[src/rtl/multdiv_ctrl.sv]
// multdiv_ctrl: multi-cycle signed multiply/divide unit, one bit per cycle
module multdiv_ctrl #(
    parameter int WIDTH = 32
) (
    input  logic             clock,
    input  logic             reset,
    input  logic             ctrl_MULT,
    input  logic             ctrl_DIV,
    input  logic [WIDTH-1:0] data_operandA,
    input  logic [WIDTH-1:0] data_operandB,
    output logic [WIDTH-1:0] data_result,
    output logic             data_exception,
    output logic             data_resultRDY,
    output logic             busy
);
    localparam int CW = $clog2(WIDTH);
    typedef enum logic [1:0] {IDLE, MUL, DIV, DONE} state_t;
    state_t             state;
    logic [CW-1:0]      counter;
    logic [2*WIDTH-1:0] work;
    logic [WIDTH-1:0]   mag_a, mag_b;
    logic               neg, b_zero, is_div;
    logic               start;
    logic [WIDTH-1:0]   abs_a, abs_b;
    logic [2*WIDTH-1:0] mul_next, div_next, prod_s;
    logic [WIDTH:0]     diff;
    logic [WIDTH-1:0]   quo, res_next;
    logic               exc_next;
    // Shared datapath: shift-add multiply step, restoring divide step and the sign fix-up
    always_comb begin
        start    = ctrl_MULT | ctrl_DIV;
        abs_a    = data_operandA[WIDTH-1] ? -data_operandA : data_operandA;
        abs_b    = data_operandB[WIDTH-1] ? -data_operandB : data_operandB;
        mul_next = {work[2*WIDTH-2:0], 1'b0} + (mag_b[WIDTH-1] ? {{WIDTH{1'b0}}, mag_a} : '0);
        diff     = {1'b0, work[2*WIDTH-2:WIDTH-1]} - {1'b0, mag_b};
        div_next = diff[WIDTH] ? {work[2*WIDTH-2:0], 1'b0} : {diff[WIDTH-1:0], work[WIDTH-2:0], 1'b1};
        prod_s   = neg ? -work : work;
        quo      = neg ? -work[WIDTH-1:0] : work[WIDTH-1:0];
        res_next = is_div ? (b_zero ? '0 : quo) : prod_s[WIDTH-1:0];
        exc_next = is_div ? (b_zero | (!neg & work[WIDTH-1]))
                          : !(&prod_s[2*WIDTH-1:WIDTH-1] | ~|prod_s[2*WIDTH-1:WIDTH-1]);
    end
    // Sequencer: a start in any state restarts; otherwise iterate WIDTH times, then finish
    always_ff @(posedge clock) begin
        if (reset) begin
            state          <= IDLE;
            counter        <= '0;
            work           <= '0;
            mag_a          <= '0;
            mag_b          <= '0;
            neg            <= 1'b0;
            b_zero         <= 1'b0;
            is_div         <= 1'b0;
            data_result    <= '0;
            data_exception <= 1'b0;
            data_resultRDY <= 1'b0;
            busy           <= 1'b0;
        end else begin
            data_resultRDY <= 1'b0;
            if (start) begin
                state   <= ctrl_MULT ? MUL : DIV;
                is_div  <= !ctrl_MULT;
                counter <= '0;
                mag_a   <= abs_a;
                mag_b   <= abs_b;
                neg     <= data_operandA[WIDTH-1] ^ data_operandB[WIDTH-1];
                b_zero  <= data_operandB == '0;
                work    <= ctrl_MULT ? '0 : {{WIDTH{1'b0}}, abs_a};
                busy    <= 1'b1;
            end else begin
                case (state)
                    MUL: begin
                        work    <= mul_next;
                        mag_b   <= mag_b << 1;
                        counter <= counter + 1'b1;
                        state   <= counter == CW'(WIDTH - 1) ? DONE : MUL;
                    end
                    DIV: begin
                        work    <= div_next;
                        counter <= counter + 1'b1;
                        state   <= counter == CW'(WIDTH - 1) ? DONE : DIV;
                    end
                    DONE: begin
                        data_result    <= res_next;
                        data_exception <= exc_next;
                        data_resultRDY <= 1'b1;
                        state          <= IDLE;
                    end
                    default: busy <= 1'b0;
                endcase
            end
        end
    end
endmodule

[config.mk]
export PLATFORM = asap7
export DESIGN_NAME = multdiv_ctrl
export DESIGN_NICKNAME = d
export VERILOG_FILES = /design/src/rtl/multdiv_ctrl.sv
export SDC_FILE = /design/constraint.sdc
export NUM_CORES = 1
export LEC_CHECK = 0
export ABC_AREA = 1
export BUFFER_PORTS_ARGS = -buffer_cell BUFx2_ASAP7_75t_R
export CAP_MARGIN = 20
export CORE_ASPECT_RATIO = 1.5
export CORE_MARGIN = 1.5
export CORE_UTILIZATION = 45
export CORNER = BC
export DETAILED_ROUTE_END_ITERATION = 6
export PLACE_DENSITY = 0.66
export RECOVER_POWER = 25
export SYNTH_ARGS = -nofsm -noshare
export SYNTH_HDL_FRONTEND = slang
export SYNTH_SLANG_ARGS = --single-unit
export TNS_END_PERCENT = 30
[constraint.sdc]
# times in ps, capacitances in fF
create_clock -name clock -period 875 [get_ports clock]
set_input_delay 131.25 -clock clock [delete_from_list [all_inputs] [get_ports clock]]
set_output_delay 131.25 -clock clock [all_outputs]
set_load 3 [all_outputs]
# Yosys cells after proc, flatten, opt, wreduce, memory -nomap -nowiden
# Cells that the tools add are included.
# W data, S select, Z words.
[totals] register_bits=173 in_bits=68 wordCells=66
[classes] n_addsub=7 n_eq_ne=5 muxes=22 bitwise=6 reduce_logical=14
[op_table] op="$mux W32" n=9
[op_table] op="$mux W64" n=3
[op_table] op="$pmux W64 S2" n=1
[op_table] op="$neg A32 Y32" n=3
[op_table] op="$add A64 B32 Y64" n=1
[op_table] op="$neg A64 Y64" n=1
[op_table] op="$reduce_and A33 Y1" n=1
[op_table] op="$reduce_or A33 Y1" n=1
[op_table] op="$sub A32 B32 Y33" n=1
[op_table] op="$logic_not A32 Y1" n=1
[op_table] op="$mux W2" n=3
[op_table] op="$pmux W2 S3" n=1
[op_table] op="$add A5 B1 Y5 const B" n=1
[op_table] op="$eq A5 B5 Y1 const B" n=1
[op_table] op="$mux W1" n=5
[op_table] op="$eq A2 B2 Y1 const B" n=2
[op_table] op="$logic_not A1 Y1" n=4
[op_table] op="$reduce_bool A4 Y1" n=1
[op_table] op="$reduce_or A2 Y1" n=2
[op_table] op="$or A1 B1 Y1" n=3
[op_table] op="$reduce_bool A3 Y1" n=1
[op_table] op="$reduce_or A3 Y1" n=1
[op_table] op="$eq A2 B1 Y1 const B" n=1
[op_table] op="$ne A2 B1 Y1 const B" n=1
[op_table] op="5 further kinds" n=5

# Longest topological paths before layout
# Gate-level depths: netlist of run 1.
[depth] word_depth=7 depth_mapped=19

# Worst setup path after synthesis of run 1
# OpenSTA, ideal clock, no wires.
[synth_timing] kind="input to register" from="input port data_operandB[3]" to="register mag_b[22]" setup_time_ps=13.9 arrival_ps=326.8 required_time_ps=861.1 path_slack_ps=534.3 stages=12 n_path_buf=0 cell_sequence="INVx1 > AND4x1 > AND4x1 > NAND3x1 > NOR2x1 > NAND2x1 > NOR2x1 > NAND2x1 > NAND2x1 > XOR2x2 > OAI21x1 > AOI21x1"
[synth_via] elab_chain_cells=3
[synth_lines] element="start: declaration" line="10" source="input logic [WIDTH-1:0] data_operandB,"
[synth_lines] element="$neg A32 Y32" line="33" source="abs_b = data_operandB[WIDTH-1] ? -data_operandB : data_operandB;"
[synth_lines] element="$mux W32" line="33"
[synth_lines] element="$mux W32" line="60" source="if (start) begin"
[synth_lines] element="end signal: assignment" line="65" source="mag_b <= abs_b;"
[synth_lines] element="end signal: assignment" line="74" source="mag_b <= mag_b << 1;"
[synth_lines] element="end: declaration" line="21" source="logic [WIDTH-1:0] mag_a, mag_b;"
# No other way between the ends.
# A chain may end at the register's enable or synchronous reset.

# Worst setup path in the final report of run 1
[layout_timing] from="input port ctrl_MULT" to="register work[22]"
[layout_via] elab_chain_cells=2 elab_cells_between_ends=4 classes_between="2 x mux; 1 x bitwise; 1 x reduce/logical"
[layout_lines] element="start: declaration" line="7" source="input logic ctrl_MULT,"
[layout_lines] element="$or A1 B1 Y1 or $mux W32 (tied branches)" line="31, 68"
[layout_lines] element="$reduce_bool A3 Y1 (no source line) or $mux W64 (tied branches)"
[layout_lines] element="end signal: assignment" line="68" source="work <= ctrl_MULT ? '0 : {{WIDTH{1'b0}}, abs_a};"
[layout_lines] element="end signal: assignment" line="73" source="work <= mul_next;"
[layout_lines] element="end signal: assignment" line="79" source="work <= div_next;"
[layout_lines] element="end: declaration" line="20" source="logic [2*WIDTH-1:0] work;"
# Several ways; a longest one is shown, not always the timed one.

==> results of run 1 <==
==> registers in the layout, indices dropped and copies added, names as in the netlist <==
register        cells
work               64
data_result        32
mag_a              32
mag_b              32
counter             5
state               2
b_zero              1
busy                1
data_exception      1
data_resultRDY      1
is_div              1
neg                 1
==> path summary, 6_finish.rpt <==
kind                                 from         to  slack [ps]
worst max register to register   work[31]   work[63]         397
worst min-delay path            mag_a[19]  mag_a[19]          37
worst max-delay path            ctrl_MULT   work[22]         310
worst min register to register  mag_a[19]  mag_a[19]          37
==> placed cells by master, fill, tap and decap left out, types with 22 or more instances in the layout <==
cell      instances
AO22x1           31
OAI21x1         195
BUFx2           108
AND3x1           67
DFFHQNx1        173
XOR2x2          140
INVx1           402
NAND3x1          50
AOI21x1         274
NOR2x1          287
XNOR2x2          44
NAND2x2          29
AND2x2          151
AND4x1           22
OA21x2          135
AO21x1          254
NOR2x2           36
NAND2x1         355
==> cells by family after synthesis <==
logic type                 count (synthesis)  share of synthesized area [%]
DFF                                      173                           16.0
adders and majority gates                  9                          0.444
AOI/OAI and AO/OA                        917                           31.5
and+or+nand+nor                         1068                           33.1
buffers and inverters                    556                           9.54
xor gates and xnor gates                 185                           9.42
==> power breakdown <==
| part | leakage (nW) | internal (mW) | total, mW | switching, mW |
|---|---|---|---|---|
| Clock | 6.76 | 0.211 | 0.347 | 0.136 |
| Sequential | 28.1 | 0.319 | 0.342 | 0.0231 |
| Combinational | 183 | 0.155 | 0.373 | 0.218 |
==> final cells by class <==
type	count	area, um2
Sequential cell	173	50.4
Clock inverter	7	0.860
Clock buffer	23	6.31
Tap cell	238	6.94
Multi-Input combinational cell	2179	235
Fill cell	3700	366
Timing Repair Buffer	113	8.35
Inverter	417	18.5
==> layer usage <==
layer	vias up	part of all wire (%)	GRT usage, %
M1	9398	-	-
M2	13200	32	22.1
M3	1321	55	27.3
M4	232	7.3	2.02
M5	12	6.2	5.11
M6	8	0.046	0.0210
M7	-	0.30	0.228
==> impl_results.md, run 1 <==
* Status: complete, no violations
* Initial DRC count at 315
* Finished Layout Cells at 3150
* CTS tree: done
* Setup Crit Path Kind: input port to flip-flop
* Max Cap Viol at 0
* Power per Cell Area at 3260 mW/mm2
* Min Hold Slack at 37.1 ps
* Final #Nets at 2972
* Final setup vio count at 0
* Post-CTS setup buffer count at 0
* CP max-delay cell: INVx1
* Worst vdd ir at 1.97 mV
* Prevailing post-synth register cell: DFFHQNx1
* Resized Gates After CTS at 0
* Row Count at 119
* Router iterations before antenna repair at 4
* Sink Count at 173
* Library cells used by synthesis at 44
* Via/cell ratio at 7.68
* CP endpoint kind: flip-flop
* Post-route cell area at 326 um2
* I/O pins at 103
* DP Worst Slack at 300 ps
* M3 routed WL at 4.76 mm
* Max-slew violation count at 0
* Dpl cells at 3120
* Syn Nets at 2979
* TNS Setup at 0 ps
* Mapped Area at 315 um2
* CTS buffer count at 17
* Most common cell in the netlist: INVx1
* Arr. time, crit path at 617 ps
* Pin count of the biggest net entering global routing at 59
* Slew margin rel. at 27.0%
* Root Buffer Master: BUFx8
* Hold Path Stages at 1
* Reg2Reg Depth at 17
* Worst path depth at 9
* Die H at 35.4 um
* Critical path required time at 928 ps
* Post-Route WL at 8.70 mm
* Vias at 24200
* Tcrit/Tclk final at 64.5%
* Leakage power at 218 nW
* Total congestion overflow at 0
* Yosys reg bits at 173
* Post-DP Area at 319 um2
* Clk_skew at 9.82 ps
* Core Area at 692 um2
* Total die area at 871 um2
* Hold Buf Count CTS at 0
* Post-synth top cells: INVx1, NAND2x1, NOR2x1
* WP buf/inv at 4
* First-pass GRT wire length at 12.9 mm
* Seq/Total Area, Yosys at 16.0%
* Post-Synthesis Cells at 2908
* Area Growth Syn to Fin at 3.49%
* Final worst slack at 310 ps
* CP Launch Type: input port
* WL/cell at 2.76 um
* Crit-path max FO at 58
* Routed Antenna Nets at 0
* Biggest cell delay along the critical path at 96 ps
* Fmax at 1770 MHz
* GRT Total Usage at 11.8%
* Residual DRC at 0
* CP top delay family: buffers and inverters
* Synth area leader: DFFHQNx1
* Starting density of the core at 45.5%
* Final RePlAce weighted congestion at 0.693
* IO Port Bufs at 102
* M4 wire length at 632 um
* Wl on M2 at 2.74 mm
* RSZ-0062 raised after global routing: false
* H-tree depth at 4
* Yosys top cell area share at 16.0%
* Clock transition at path regs at 10 ps
* Ant diodes at 0
* Die W at 24.6 um
* Area contributors post-synth: DFFHQNx1, AOI21x1, NAND2x1
* Ys async rst share at 0%
* Post-DP HPWL at 7.22 mm
* Worst-Margin Slew at 234 ps
* Total power after layout at 1.06 mW
* Layout Utilization at 47.1%
* CTS max path bufs at 2
* Worst Hold Class: flip-flop to flip-flop
* Yosys warnings at 1
* Clock latency on the worst-skew pair at 66 ps
* Vias in the first global route at 22700
* Fraction of layout cells with a size suffix above 1 at 25.1%
* Mapped Avg Cell Area at 0.108 um2
* Critical-path cell list: BUFx2 -> NOR2x1 -> INVx2 -> BUFx2 -> NOR2x1 -> AND2x2 -> INVx1 -> OA21x2 -> OA21x2
* Final hold violations at 0
* Period minus WS final at 565 ps
Power figures use the tool's default switching activity.
==> inputs of run 2 (changes only) <==
--- a/config.mk
+++ b/config.mk
@@ -5,7 +5,7 @@
 export SDC_FILE = /design/constraint.sdc
 export NUM_CORES = 1
 export LEC_CHECK = 0
-export ABC_AREA = 1
+export ABC_AREA = 0
 export BUFFER_PORTS_ARGS = -buffer_cell BUFx2_ASAP7_75t_R
 export CAP_MARGIN = 20
 export CORE_ASPECT_RATIO = 1.5
@@ -13,7 +13,7 @@
 export CORE_UTILIZATION = 45
 export CORNER = BC
 export DETAILED_ROUTE_END_ITERATION = 6
-export PLACE_DENSITY = 0.66
+export PLACE_DENSITY = 0.69
 export RECOVER_POWER = 25
 export SYNTH_ARGS = -nofsm -noshare
 export SYNTH_HDL_FRONTEND = slang
==> constraint.sdc (replaced) <==
# times in ps, capacitances in fF
create_clock -name clock -period 505 [get_ports clock]
set_input_delay 75.75 -clock clock [delete_from_list [all_inputs] [get_ports clock]]
set_output_delay 75.75 -clock clock [all_outputs]
set_load 3 [all_outputs]
==> impl_results.md, run 2 <==
* Min Hold Slack at 31.5 ps
* Routed Antenna Nets at 0
* Max Cap Viol at 0
* CTS tree: done
* Final setup vio count at 0
* Synth area leader: DFFHQNx1
* Row Count at 114
* IO Port Bufs at 102
* GRT Total Usage at 12.2%
* Pin count of the biggest net entering global routing at 63
* Final RePlAce weighted congestion at 0.656
* Post-synth top cells: XNOR2x2, BUFx2, AND2x2
* CP endpoint kind: flip-flop
* Setup Crit Path Kind: flip-flop to flip-flop
* Most common cell in the netlist: XNOR2x2
* Clock latency on the worst-skew pair at 70 ps
* CP top delay family: buffers and inverters
* CTS buffer count at 17
* Core Area at 638 um2
* WP buf/inv at 2
* Number of fill cells at 3298
* RSZ-0062 raised after global routing: false
* Fmax at 2370 MHz
* Hold Buf Count CTS at 0
* Crit-path max FO at 54
* Final worst slack at 82.4 ps
* Clock transition at path regs at 13 ps
* Post-route cell area at 302 um2
* Clk_skew at 13.0 ps
* CP Launch Type: flip-flop
* Library cells used by synthesis at 47
* Final hold violations at 0
* Leakage power at 212 nW
* First-pass GRT wire length at 12.4 mm
* Fraction of layout cells with a size suffix above 1 at 41.4%
* Slew margin rel. at 9.53%
* Max reg flops at 64
* Sink Count at 173
* Worst vdd ir at 3.87 mV
* Total die area at 811 um2
* Critical path required time at 551 ps
* I/O pins at 103
* DP Worst Slack at 99.6 ps
* Total power after layout at 1.80 mW
* Area contributors post-synth: DFFHQNx1, XNOR2x2, AND2x2
* Commonest non-fill, non-tap cell in the layout: XNOR2x2
* Arr. time, crit path at 469 ps
* Tcrit/Tclk final at 83.7%
* Status: complete, no violations
* Finished Layout Cells at 2619
* WL/cell at 3.24 um
* Ys async rst share at 0%
* Yosys top cell area share at 17.3%
* Biggest register: work
* Worst-Margin Slew at 289 ps
* Commonest cells after routing, fill and taps aside: XNOR2x2, AND2x2, INVx1, DFFHQNx1, AO21x1
* Prevailing post-synth register cell: DFFHQNx1
* Die H at 34.1 um
* Yosys reg bits at 173
* Starting density of the core at 45.6%
* Mapped Area at 291 um2
* Root Buffer Master: BUFx8
* Router iterations before antenna repair at 5
* Mapped Avg Cell Area at 0.120 um2
* Post-DP Area at 293 um2
* Critical-path cell list: BUFx3 -> XNOR2x2 -> AND4x1 -> AND3x1 -> AOI221x1 -> BUFx3 -> AND3x1 -> OR4x1 -> OA22x2 -> AOI211x1
* Final #Nets at 2449
* Worst Hold Class: input port to flip-flop
* Max-slew violation count at 0
* Period minus WS final at 423 ps
* H-tree depth at 4
* Dpl cells at 2587
* Total congestion overflow at 0
* Via/cell ratio at 9.18
* Post-Route WL at 8.49 mm
* Resized Gates After CTS at 0
* CP max-delay cell: DFFHQNx3
* Area Growth Syn to Fin at 3.82%
* Syn Nets at 2503
* Seq/Total Area, Yosys at 17.3%
* Ant diodes at 0
* Yosys warnings at 1
* Initial DRC count at 631
* Layout Utilization at 47.3%
* Residual DRC at 0
* CTS max path bufs at 2
* Power per Cell Area at 5970 mW/mm2
* Biggest cell delay along the critical path at 70 ps
* Vias at 24100
* Post-Synthesis Cells at 2432
* Vias in the first global route at 21900
* TNS Setup at 0 ps
* Post-DP HPWL at 6.63 mm
* Die W at 23.8 um
* Post-CTS setup buffer count at 0
==> run 2: changes by cell type after synthesis, sizes merged, moves of 87 or more <==
cell   before  now
INV       417  174
XOR2      140   22
NOR2      323   67
OR3         5  134
NAND2     384   57
AOI21     274   50
XNOR2      45  231
BUF       139  226
OAI21     195   53
AO21      254  157
==> run 2: cell families (layout without fill, tap and decap cells) <==
family | Yosys count | in the layout | synth area share [%]
fa+ha+maj | 31 | 31 | 1.47
flops | 173 | 173 | 17.3
buf+inv | 400 | 359 | 8.46
xor+xnor | 253 | 253 | 14.0
simple gates | 849 | 849 | 27.9
compound gates | 726 | 726 | 30.9
==> run 2: power breakdown <==
group / internal [mW] / switching, mW
clock: 0.383 / 0.276
sequential: 0.550 / 0.0755
combinational: 0.271 / 0.249
==> run 2: routing by layer <==
| metal | up-vias | routed length [um] | GRT usage (%) |
|---|---|---|---|
| M1 | 8803 | - | - |
| M2 | 13200 | 2420 | 21.4 |
| M3 | 1697 | 4740 | 29.0 |
| M4 | 331 | 656 | 1.69 |
| M5 | 12 | 633 | 5.92 |
| M6 | 10 | 4 | 0 |
| M7 | - | 35 | 0.481 |
==> run 2: cell type report <==
| cell class | count | area [um2] | area share, % |
|---|---|---|---|
| sequential | 173 | 50.5 | 16.7 |
| tap | 228 | 6.65 | 2.20 |
| inverter | 174 | 7.63 | 2.52 |
| timing repair buffer | 153 | 12.0 | 3.98 |
| clock buffer | 19 | 6.18 | 2.05 |
| multi-input combinational | 1859 | 216 | 71.5 |
| clock inverter | 13 | 3.22 | 1.07 |
==> run 2: worst reg2reg max path, stage by stage (launching register included) <==
cell      delay (ps)
DFFHQNx3          70
BUFx3             65
XNOR2x2           52
AND4x1            28
AND3x1            24
AOI221x1          58
BUFx3             40
AND3x1            14
OR4x1             24
OA22x2            21
AOI211x1          10
==> run 2: worst paths after layout <==
path | from | endpoint | slack, ps | cells after the start
setup reg to reg | mag_b[31] | work[48] | 82 | 10
hold / removal | data_operandA[16] | mag_a[16] | 32 | 3
hold reg to reg | mag_a[0] | mag_a[0] | 35 | 1
setup / recovery | mag_b[31] | work[48] | 82 | 10
